`config.mk`:
```
export PLATFORM = ihp-sg13g2
export DESIGN_NAME = spy_path_sampler
export DESIGN_NICKNAME = d
export VERILOG_FILES = /design/src/rtl/spy_path_sampler.sv
export SDC_FILE = /design/constraint.sdc
export NUM_CORES = 1
export LEC_CHECK = 0
export BUFFER_PORTS_ARGS = -buffer_cell sg13g2_buf_2
export CAP_MARGIN = 20
export CORE_MARGIN = 20
export CORE_UTILIZATION = 25
export CTS_CLUSTER_SIZE = 4
export DETAILED_ROUTE_END_ITERATION = 10
export GPL_ROUTABILITY_DRIVEN = 1
export GPL_TIMING_DRIVEN = 0
export PLACE_DENSITY = 0.51
export REMOVE_ABC_BUFFERS = 1
export SLEW_MARGIN = 10
export SYNTH_ARGS = -nofsm -noshare
export SYNTH_HDL_FRONTEND = slang
export SYNTH_SLANG_ARGS = --single-unit
```
`constraint.sdc`:
```
create_clock -name clk -period 3.8 [get_ports clk]
set_input_delay 0.57 -clock clk [delete_from_list [all_inputs] [get_ports clk]]
set_output_delay 0.57 -clock clk [all_outputs]
set_load 0.005 [all_outputs]
```
`src/rtl/spy_path_sampler.sv`:
```
// Path-delay sampler: toggles a delay-chain input, then counts clk cycles until the
// synchronized chain output shows the new level, accumulating results over a run of trials.
module spy_path_sampler #(
    parameter int SYNC_STAGES = 2,
    parameter int TIMEOUT     = 200,
    parameter int SETTLE_CYC  = 4,
    parameter bit INVERTING   = 1'b0
) (
    input  logic        clk,
    input  logic        rst,
    input  logic        start,
    input  logic [7:0]  trials,
    input  logic        path_result,
    output logic        path_input,
    output logic        busy,
    output logic        done,
    output logic [7:0]  last_delay,
    output logic [15:0] delay_sum,
    output logic [7:0]  fail_count
);

    typedef enum logic [2:0] {IDLE, LAUNCH, WAIT, SETTLE, DONE} state_t;

    localparam logic [7:0] TIMEOUT_C     = 8'(TIMEOUT);
    localparam logic [7:0] SETTLE_LAST_C = 8'(SETTLE_CYC - 1);

    state_t                 state_q, state_d;
    logic [SYNC_STAGES-1:0] sync_q, sync_d;
    logic                   path_input_q, path_input_d;
    logic                   expected_q, expected_d;
    logic [7:0]             trials_q, trials_d;
    logic [7:0]             trial_cnt_q, trial_cnt_d;
    logic [7:0]             cnt_q, cnt_d;
    logic [7:0]             last_delay_q, last_delay_d;
    logic [15:0]            delay_sum_q, delay_sum_d;
    logic [7:0]             fail_count_q, fail_count_d;

    logic                   res_s;
    logic [16:0]            sum_ext;

    // path_result is asynchronous; only the last synchronizer stage is ever observed.
    assign sync_d  = {sync_q[SYNC_STAGES-2:0], path_result};
    assign res_s   = sync_q[SYNC_STAGES-1];
    assign sum_ext = {1'b0, delay_sum_q} + {9'b0, cnt_q};

    // NOTE: every signal written here gets a default first, so no path can infer a latch.
    always_comb begin
        state_d      = state_q;
        path_input_d = path_input_q;
        expected_d   = expected_q;
        trials_d     = trials_q;
        trial_cnt_d  = trial_cnt_q;
        cnt_d        = cnt_q;
        last_delay_d = last_delay_q;
        delay_sum_d  = delay_sum_q;
        fail_count_d = fail_count_q;

        case (state_q)
            IDLE: begin
                if (start) begin
                    trials_d     = trials;
                    trial_cnt_d  = 8'd0;
                    cnt_d        = 8'd0;
                    last_delay_d = 8'd0;
                    delay_sum_d  = 16'd0;
                    fail_count_d = 8'd0;
                    state_d      = (trials != 8'd0) ? LAUNCH : DONE;
                end
            end
            LAUNCH: begin
                path_input_d = ~path_input_q;
                expected_d   = ~path_input_q ^ INVERTING;
                cnt_d        = 8'd0;
                state_d      = WAIT;
            end
            WAIT: begin
                // A match wins over a timeout landing in the same cycle.
                if (res_s == expected_q) begin
                    last_delay_d = cnt_q;
                    delay_sum_d  = sum_ext[16] ? 16'hFFFF : sum_ext[15:0];
                    cnt_d        = 8'd0;
                    state_d      = SETTLE;
                end else if (cnt_q == TIMEOUT_C) begin
                    last_delay_d = TIMEOUT_C;
                    fail_count_d = (fail_count_q == 8'hFF) ? 8'hFF : fail_count_q + 8'd1;
                    cnt_d        = 8'd0;
                    state_d      = SETTLE;
                end else begin
                    cnt_d = cnt_q + 8'd1;
                end
            end
            SETTLE: begin
                if (cnt_q == SETTLE_LAST_C) begin
                    trial_cnt_d = trial_cnt_q + 8'd1;
                    cnt_d       = 8'd0;
                    state_d     = (trial_cnt_d == trials_q) ? DONE : LAUNCH;
                end else begin
                    cnt_d = cnt_q + 8'd1;
                end
            end
            DONE:    state_d = IDLE;
            default: state_d = IDLE;
        endcase
    end

    // NOTE: state is updated only with non-blocking assignments so all flops sample together.
    always_ff @(posedge clk) begin
        if (rst) begin
            state_q      <= IDLE;
            sync_q       <= '0;
            path_input_q <= 1'b0;
            expected_q   <= 1'b0;
            trials_q     <= 8'd0;
            trial_cnt_q  <= 8'd0;
            cnt_q        <= 8'd0;
            last_delay_q <= 8'd0;
            delay_sum_q  <= 16'd0;
            fail_count_q <= 8'd0;
        end else begin
            state_q      <= state_d;
            sync_q       <= sync_d;
            path_input_q <= path_input_d;
            expected_q   <= expected_d;
            trials_q     <= trials_d;
            trial_cnt_q  <= trial_cnt_d;
            cnt_q        <= cnt_d;
            last_delay_q <= last_delay_d;
            delay_sum_q  <= delay_sum_d;
            fail_count_q <= fail_count_d;
        end
    end

    assign path_input = path_input_q;
    assign busy       = (state_q != IDLE);
    assign done       = (state_q == DONE);
    assign last_delay = last_delay_q;
    assign delay_sum  = delay_sum_q;
    assign fail_count = fail_count_q;

endmodule

```
==> results by group, run 1 <==
Cells and area
  – Layout cell share with drive strength beyond 1: 0.1341
  – Area Growth Syn to Fin: 19.90%
  – Nets: 601
  – Most frequent cells in the layout: dfrbpq_1, tiehi, nor2_1
  – FF+latch area: 0.003037 sq mm
  – Area of the multi-input gates: 0.003384 sq mm
  – Diode count: 0
  – Fillers: 1843

Route
  – Pre-Repair DR Iteration Count: 4
  – Number of remaining DRC errors: 0
  – DR vias: 3352
  – Drt total wl: 14180 um
  – DR WL Metal3: 5823 um
  – Post-route ant nets: 0
  – Iter 0 DRT Violations: 135
  – Wire length on Metal2: 8169 um
  – Vias/cell: 5.691
  – WL Metal4: 186 um
  – Drt wl/cell: 24.07 um

Clock tree
  – CTS tree: built
  – Hold-fix buffers, CTS: 0
  – Skew-Pair Late Insertion Delay: 300 ps
  – Post-CTS Repair Setup Buffers: 0
  – Sink Count: 62
  – Root Buffer: buf_8
  – CTS H-tree lvls: 4
  – Clock Path Buffers: 2
  – Clk slew on worst S/H paths: 30 ps
  – Num CTS Buffers: 17
  – Number of gates resized after CTS: 0

Worst setup path
  – Max FO, Critical Path: 8
  – Cells along the critical path: buf_1 > buf_1 > nand2_1 > a221oi_1 > or4_1 > a221oi_1 > nor3_2 > buf_1 > o21ai_1 > a21oi_1
  – Crit start category: flip-flop
  – WS Path Type: reg2reg
  – Crit. End Element: flip-flop
  – Critical Path RT: 3970 ps
  – Top cell by count, worst path: buf_1
  – Slowest Stage Delay on Critical Path: 310 ps
  – CP arrival: 2020 ps
  – Crit path max-delay cell type: a221oi_1

GRT
  – Initial antenna violation count: 0
  – Routing usage on Metal3: 0.06907
  – Largest net degree at the start of global routing: 17
  – GR Util Metal2: 0.1223
  – Gr usage total: 0.04632
  – First-pass GRT wire length: 22260 um
  – Vias in the first global route: 3428
  – GRT busiest layer: Metal2
  – Metal4 usage: 0
  – Remaining Overflow, GRT: 0

Die
  – Starting Density: 0.2573
  – FP Rows: 43
  – N_taps: 0
  – Total Die Area: 0.04282 sq mm
  – I/O pin total: 47
  – Die width: 206.9 um
  – Core area: 0.02707 sq mm
  – Die height: 206.9 um

Yosys
  – Post-Synthesis Cells: 471
  – Mux contribution to synthesized area: 0.002605
  – Largest family of logic cells by synthesized area: simple AND/OR/NAND/NOR gates
  – Synth cell types: 38
  – Syn avg cell area: 14.79 sq um
  – #FFs+latches synth: 62
  – Simple logic cell fraction of the synthesized area: 0.2772
  – Xor/xnor cell area share of the yosys netlist: 0.04168
  – Synthesized cell area: 0.006965 sq mm
  – Complex-gate fraction of the synthesized area: 0.1643
  – Sequential-to-total area share from yosys stat: 0.4361
  – Synth warn: 1

STA
  – Setup Skew: 8.722 ps
  – Final hold violations: 0
  – Period utilization: 0.4872
  – Final WS setup: 1949 ps
  – Slew of the pin with the lowest slew margin: 320.8 ps
  – Setup TNS: 0 ps
  – WHS: 255.9 ps
  – Max-Slew Margin vs Limit: 0.8721
  – Crit path time final: 1851 ps
  – Max Fclk: 540.1 MHz
  – Max-fanout violation count: 1
  – RSZ-0062 raised after global routing: no
  – Final setup fails: 0
  – Slew Limit Fails: 0

Min path
  – Worst min-delay path category: reg2reg

Outcome
  – Failing checks: max-fanout violations
  – Outcome: complete, but fails checks

Placed design
  – Input/output buffers: 46
  – Final HPWL DP: 11130 um
  – Gp weighted congestion: 0.4723
  – Pre-CTS WS: 1927 ps

Power
  – Int Power: 1.623 mW
  – Max VDD drop: 2852 uV
  – Pleak: 1199 nW
  – Clk pwr share: 0.434
  – Tot Pwr: 2.018 mW
  – Sw frac: 0.1951
  – Logic gate share of total power: 0.103
  – Switching Power: 0.3936 mW
  – Sequential share of power: 0.463
  – Pwr Density: 241.6 mW/mm^2

Run
  – Number of max-cap violations: 0
sequential cells by signal, summed over array words and instances, names as in the netlist:
register,cells
last_delay,8
expected_q,1
fail_count,8
state_q,3
trials_q,8
sync_q,2
trial_cnt_q,8
cnt_q,8
delay_sum,16
Yosys cell counts, drive strengths merged:
| cell | n | share of area |
|---|---|---|
| nor2 | 60 | 0.066 |
| nor3 | 22 | 0.031 |
| a21oi | 51 | 0.067 |
| a21o | 11 | 0.020 |
| a221oi | 3 | 0.0063 |
| xnor2 | 15 | 0.031 |
| nor2b | 9 | 0.012 |
| and3 | 3 | 0.0055 |
| and2 | 11 | 0.014 |
| a22oi | 22 | 0.034 |
| nand3 | 14 | 0.018 |
| inv | 17 | 0.013 |
| mux2 | 1 | 0.0026 |
| tiehi | 1 | 0.0010 |
| nand3b | 6 | 0.011 |
| or4 | 1 | 0.0021 |
| nand2b | 11 | 0.015 |
| or3 | 2 | 0.0036 |
| dfrbpq | 62 | 0.44 |
| and4 | 2 | 0.0042 |
| xor2 | 5 | 0.010 |
| nand4 | 5 | 0.0078 |
| o21ai | 28 | 0.036 |
| nor4 | 9 | 0.017 |
| nand2 | 54 | 0.057 |
| or2 | 9 | 0.012 |
| buf | 37 | 0.064 |
worst paths after layout:
check / startpoint / end / slack [ps] / depth (start not counted)
max: cnt_q[2] / delay_sum[1] / 1950 / 10
min: sync_q[0] / sync_q[1] / 260 / 1
max reg2reg: cnt_q[2] / delay_sum[1] / 1950 / 10
min reg2reg: sync_q[0] / sync_q[1] / 260 / 1
layer usage:
layer / up-vias / share of wire
Metal3: 40 / 0.41
Metal2: 1478 / 0.58
Metal4: 0 / 0.013
Metal5: - / 0
Metal1: 1834 / -
final cells by class:
type	instances	share of cell area
inverters	17	0.01108
tie cells	62	0.05388
flip-flops and latches	62	0.3637
multi-input cells	354	0.4052
clock buffers	17	0.08972
repair buffers	75	0.07517
clock inverters	2	0.001303
worst max-delay path: cells and delay by family, from the launching register on:
kind | cells | cell delay, ps
and+or+nand+nor | 3 | 450
AOI/OAI and AO/OA | 4 | 630
DFF | 1 | 170
buffers and inverters | 3 | 490
kinds of logic (layout without fill, tap and decap cells):
family	Yosys count	in the layout
flops	62	62
other cells	1	62
xor+xnor	20	20
simple gates	218	218
compound gates	115	115
buf+inv	54	111
mux	1	1
metrics by stage:
stage,area (sq um),cells,util
2_1_floorplan,6964,495,-
3_3_place_gp,7381,541,0.2726
3_5_place_dp,7591,570,0.2804
4_1_cts,8352,589,0.3085
5_1_grt,8352,589,0.3085
6_report,8352,589,0.3085
power by group through the flow:
stage	sequential (mW)	clock (mW)	combinational [mW]
2_1_floorplan	0.944	0	0.125
5_1_grt	0.937	0.926	0.237
6_report	0.935	0.875	0.207
3_3_place_gp	0.950	0	0.186
3_5_place_dp	0.943	0	0.210
4_1_cts	0.936	0.896	0.211
Note: power is estimated with default switching activity, not from simulation.
==> inputs of run 2 (changes only) <==
==> constraint.sdc (replaced) <==
create_clock -name clk -period 1.8 [get_ports clk]
set_input_delay 0.27 -clock clk [delete_from_list [all_inputs] [get_ports clk]]
set_output_delay 0.27 -clock clk [all_outputs]
set_load 0.005 [all_outputs]
==> run 2 against run 1 <==
Effect of this change: the run still ends with max-fanout violations unresolved; cell area increased by 0.33%; routed wire length about the same; hold slack got worse by 130 ps; highest routed layer unchanged; combinational power increased by 110%; setup slack got worse by 1800 ps; count of clock-buffer cells in the layout unchanged.
==> results by group, run 2 (same netlist as run 1, synthesis figures left out) <==
STA
  – Setup TNS: 0 ps
  – Max Fclk: 617.8 MHz
  – Max-fanout violation count: 1
  – Setup Skew: 9.016 ps
  – Final setup fails: 0
  – Slew Limit Fails: 0
  – Crit path time final: 1619 ps
  – Slew of the pin with the lowest slew margin: 244.8 ps
  – Final hold violations: 0
  – Max-Slew Margin vs Limit: 0.9024
  – RSZ-0062 raised after global routing: no
  – Period utilization: 0.8993

Clock tree
  – CTS H-tree lvls: 4
  – Skew-Pair Late Insertion Delay: 300 ps
  – Num CTS Buffers: 17
  – Hold-fix buffers, CTS: 0
  – CTS tree: built
  – Clock Path Buffers: 2
  – Root Buffer: buf_8
  – Sink Count: 62
  – Clk slew on worst S/H paths: 30 ps

Worst setup path
  – Max FO, Critical Path: 8
  – Top delay family on crit path: simple AND/OR/NAND/NOR gates
  – Slowest Stage Delay on Critical Path: 200 ps
  – WS Path Type: reg2reg
  – Crit. End Element: flip-flop
  – Cells along the critical path: buf_1 > nor3_2 > nand4_1 > nor2_1 > a21oi_2 > nor2_2 > buf_1 > a21o_1 > a22oi_1 > nor2_1
  – Buf/Inv on CP: 2
  – Crit path max-delay cell type: dfrbpq_1
  – Crit start category: flip-flop
  – Critical Path RT: 1970 ps
  – CP arrival: 1790 ps

Route
  – WL Metal4: 245 um
  – Iter 0 DRT Violations: 146
  – Drt wl/cell: 24.05 um
  – Number of remaining DRC errors: 0
  – Post-route ant nets: 0
  – Pre-Repair DR Iteration Count: 4
  – Wire length on Metal2: 8094 um
  – DR WL Metal3: 5852 um
  – Drt total wl: 14190 um
  – Vias/cell: 5.763
  – DR vias: 3400

Die
  – Die height: 206.9 um
  – Core area: 0.02707 sq mm
  – I/O pin total: 47
  – FP Rows: 43
  – Total Die Area: 0.04282 sq mm
  – Die width: 206.9 um
  – Starting Density: 0.2573
  – N_taps: 0

Placed design
  – Placed Cells: 570
  – Final HPWL DP: 11130 um
  – Input/output buffers: 46
  – Gp weighted congestion: 0.4723

Cells and area
  – Layout cell share with drive strength beyond 1: 0.1441
  – Fin cells: 590
  – Max FFs per register: 16
  – Diode count: 0
  – Most frequent cells in the layout: tiehi, dfrbpq_1, nor2_1
  – Area Growth Syn to Fin: 20.29%
  – Most common cell after layout, fill and taps aside: tiehi
  – Nets: 602

GRT
  – Gr usage total: 0.04641
  – First-pass GRT wire length: 22310 um
  – Remaining Overflow, GRT: 0
  – Largest net degree at the start of global routing: 17
  – Vias in the first global route: 3426
  – Initial antenna violation count: 0

Power
  – Pleak: 1198 nW
  – Pwr Density: 508.8 mW/mm^2
  – Tot Pwr: 4.263 mW
  – Max VDD drop: 6064 uV

Outcome
  – Failing checks: max-fanout violations
  – Outcome: complete, but fails checks

Run
  – Number of max-cap violations: 0

Min path
  – Worst min-delay path category: in2reg
==> run 2: power by group <==
group	switching (mW)	internal (mW)
Clock	0.516	1.33
Combinational	0.288	0.152
Sequential	0.0291	1.95
==> run 2: timing repair <==
action / 4_1_cts / 5_1_grt
endpoints found under the setup margin: 8 / 20
gates resized for setup: 1 / 6
pin swaps: 1 / 2
setup buffers: 1 / 1
==> run 2: routing by layer <==
metal / part of all wire / global-route usage
Metal5: 0 / 0
Metal2: 0.57 / 0.1227
Metal3: 0.41 / 0.06907
Metal4: 0.017 / 0
==> run 2: area by class of cell <==
| cell class | count | area [sq um] |
|---|---|---|
| fillers | 1840 | 18690 |
| multi-input cells | 354 | 3389 |
| flip-flops and latches | 62 | 3041 |
| clock buffers | 17 | 749.3 |
| repair buffers | 76 | 645.9 |
| tie cells | 62 | 450.0 |
| inverters | 17 | 92.53 |
| clock inverters | 2 | 10.89 |
==> run 2: worst paths after layout <==
kind	from	end	slack (ps)	cells after the start
setup / recovery	cnt_q[4]	fail_count[2]	180	10
hold reg to reg	sync_q[0]	sync_q[1]	260	1
hold / removal	path_result	sync_q[0]	130	2
setup reg to reg	cnt_q[4]	fail_count[2]	180	10
==> run 2: through the flow <==
step	setup slack, ps	instance area, sq um	hold WS, ps	util
after floorplan	413.6	6964	243.2	-
after global placement	32.73	7381	254.5	0.2726
after detailed placement	-72.90	7591	248.3	0.2804
after CTS	32.30	8361	112.5	0.3088
after global routing	16.63	8379	83.10	0.3095
final	181.3	8379	125.3	0.3095
==> inputs of run 3 (changes only) <==
--- a/config.mk
+++ b/config.mk
@@ -7,13 +7,15 @@
 export LEC_CHECK = 0
 export BUFFER_PORTS_ARGS = -buffer_cell sg13g2_buf_2
 export CAP_MARGIN = 20
+export CELL_PAD_IN_SITES_DETAIL_PLACEMENT = 0
+export CELL_PAD_IN_SITES_GLOBAL_PLACEMENT = 1
 export CORE_MARGIN = 20
 export CORE_UTILIZATION = 25
 export CTS_CLUSTER_SIZE = 4
 export DETAILED_ROUTE_END_ITERATION = 10
 export GPL_ROUTABILITY_DRIVEN = 1
 export GPL_TIMING_DRIVEN = 0
-export PLACE_DENSITY = 0.51
+export PLACE_DENSITY = 0.6
 export REMOVE_ABC_BUFFERS = 1
 export SLEW_MARGIN = 10
 export SYNTH_ARGS = -nofsm -noshare
==> run 3 against run 2 <==
Effect of this change: setup slack got worse by 41 ps; register-to-register slack got worse by 40 ps; via count increased by 0.26%; flip-flop and latch count unchanged; largest cell class unchanged; the flow still finishes with violations (max-fanout violations); die area unchanged.
==> results by group, run 3 (same netlist as run 1, synthesis figures left out) <==
Outcome
  – Outcome: complete, but fails checks
  – Failing checks: max-fanout violations

STA
  – Crit path time final: 1659 ps
  – Max-Slew Margin vs Limit: 0.9004
  – Setup Skew: 15.11 ps
  – RSZ-0062 raised after global routing: no
  – Period utilization: 0.9219
  – Final setup fails: 0
  – Slew Limit Fails: 0
  – Slew of the pin with the lowest slew margin: 249.8 ps
  – Max Fclk: 602.6 MHz
  – Final hold violations: 0
  – Max-fanout violation count: 1
  – Final WS setup: 140.5 ps
  – WHS: 116.0 ps

Clock tree
  – Num CTS Buffers: 17
  – Hold-fix buffers, CTS: 0
  – Clk slew on worst S/H paths: 30 ps
  – Sink Count: 62
  – Root Buffer: buf_8
  – Skew-Pair Late Insertion Delay: 310 ps
  – Clock Path Buffers: 2
  – CTS H-tree lvls: 4
  – CTS tree: built

Worst setup path
  – CP arrival: 1830 ps
  – Slowest Stage Delay on Critical Path: 210 ps
  – Crit start category: flip-flop
  – Crit path max-delay cell type: dfrbpq_1
  – Max FO, Critical Path: 8
  – Reg2Reg Setup Slack: 140 ps
  – Crit. End Element: flip-flop
  – WS Path Type: reg2reg
  – Cells along the critical path: buf_1 > nor3_2 > nand4_1 > nor2_1 > a21oi_1 > nor2_2 > buf_1 > a21o_1 > a22oi_1 > nor2_1
  – Critical Path RT: 1970 ps

Placed design
  – Input/output buffers: 46
  – Final HPWL DP: 11380 um
  – Pre-CTS WS: -1.005 ps
  – Area after DPL: 0.007599 sq mm
  – Gp weighted congestion: 0.4721

GRT
  – Largest net degree at the start of global routing: 17
  – First-pass GRT wire length: 23030 um
  – Initial antenna violation count: 0
  – Vias in the first global route: 3520
  – Remaining Overflow, GRT: 0
  – Gr usage total: 0.04869

Route
  – Vias/cell: 5.768
  – Pre-Repair DR Iteration Count: 4
  – DR vias: 3409
  – Post-route ant nets: 0
  – Drt wl/cell: 24.87 um
  – Drt total wl: 14700 um
  – Iter 0 DRT Violations: 162
  – Number of remaining DRC errors: 0

Die
  – FP Rows: 43
  – I/O pin total: 47
  – Starting Density: 0.2573
  – Core area: 0.02707 sq mm
  – Die height: 206.9 um
  – N_taps: 0
  – Total Die Area: 0.04282 sq mm
  – Die width: 206.9 um

Power
  – Sequential share of power: 0.462
  – Switching Power: 0.8447 mW
  – Pwr Density: 510.2 mW/mm^2
  – Pleak: 1201 nW
  – Clk pwr share: 0.434
  – Logic gate share of total power: 0.104
  – Tot Pwr: 4.275 mW
  – Max VDD drop: 11550 uV
  – Int Power: 3.429 mW
  – Sw frac: 0.1976

Cells and area
  – Max FFs per register: 16
  – Layout cell share with drive strength beyond 1: 0.1404
  – Area Growth Syn to Fin: 20.29%
  – Nets: 603
  – Most common cell after layout, fill and taps aside: tiehi
  – FF+latch area: 0.003039 sq mm
  – Final instance area: 0.008379 sq mm
  – Most frequent cells in the layout: tiehi, dfrbpq_1, nor2_1
  – Diode count: 0
  – Area of the multi-input gates: 0.003384 sq mm
  – Fillers: 1832

Run
  – Number of max-cap violations: 0

Min path
  – Worst min-delay path category: in2reg
run 3: final timing paths:
path / startpoint / endpoint / depth (start not counted)
worst max-delay path: cnt_q[4] / fail_count[3] / 10
worst min-delay path: path_result / sync_q[0] / 2
worst max register to register: cnt_q[4] / fail_count[3] / 10
worst min register to register: sync_q[0] / sync_q[1] / 1
run 3: stage by stage:
step / utilization / std cells / setup TNS, ps
2_1_floorplan: - / 495 / 0
3_3_place_gp: 0.2726 / 541 / 0
3_5_place_dp: 0.2807 / 571 / -1.005
4_1_cts: 0.3090 / 591 / 0
5_1_grt: 0.3095 / 591 / 0
6_report: 0.3095 / 591 / 0
run 3: layout make-up:
type / instances / area share
Multi-Input combinational cell: 354 / 0.4039
Sequential cell: 62 / 0.3627
Clock buffer: 17 / 0.08943
Timing Repair Buffer: 77 / 0.07796
Tie cell: 62 / 0.05370
Inverter: 17 / 0.01104
Clock inverter: 2 / 0.001299
run 3: power by group through the flow:
stage	sequential, mW	clock [mW]	combinational [mW]
global route	1.98	1.96	0.509
floorplan	1.99	0	0.265
detailed placement	1.99	0	0.448
finish	1.98	1.86	0.444
global placement	2.01	0	0.400
CTS	1.98	1.90	0.450
run 3: repair_timing:
action / CTS / global route
hold endpoints to repair: 0 / 0
setup buffers: 1 / 0
resized for setup: 0 / 5
pin swaps: 1 / 2
setup endpoints to repair: 5 / 13
run 3: metal layers:
metal,routed length [um],global-route usage,vias up
Metal1,-,-,1838
Metal2,7950,0.1211,1548
Metal4,134,0,0
Metal5,0,0,-
Metal3,6613,0.07833,23
run 3: critical path, delay by kind of cell (launching register included):
kind	cells	cell delay [ps]
DFF	1	210
buffers and inverters	2	370
and+or+nand+nor	5	560
AOI/OAI and AO/OA	3	380
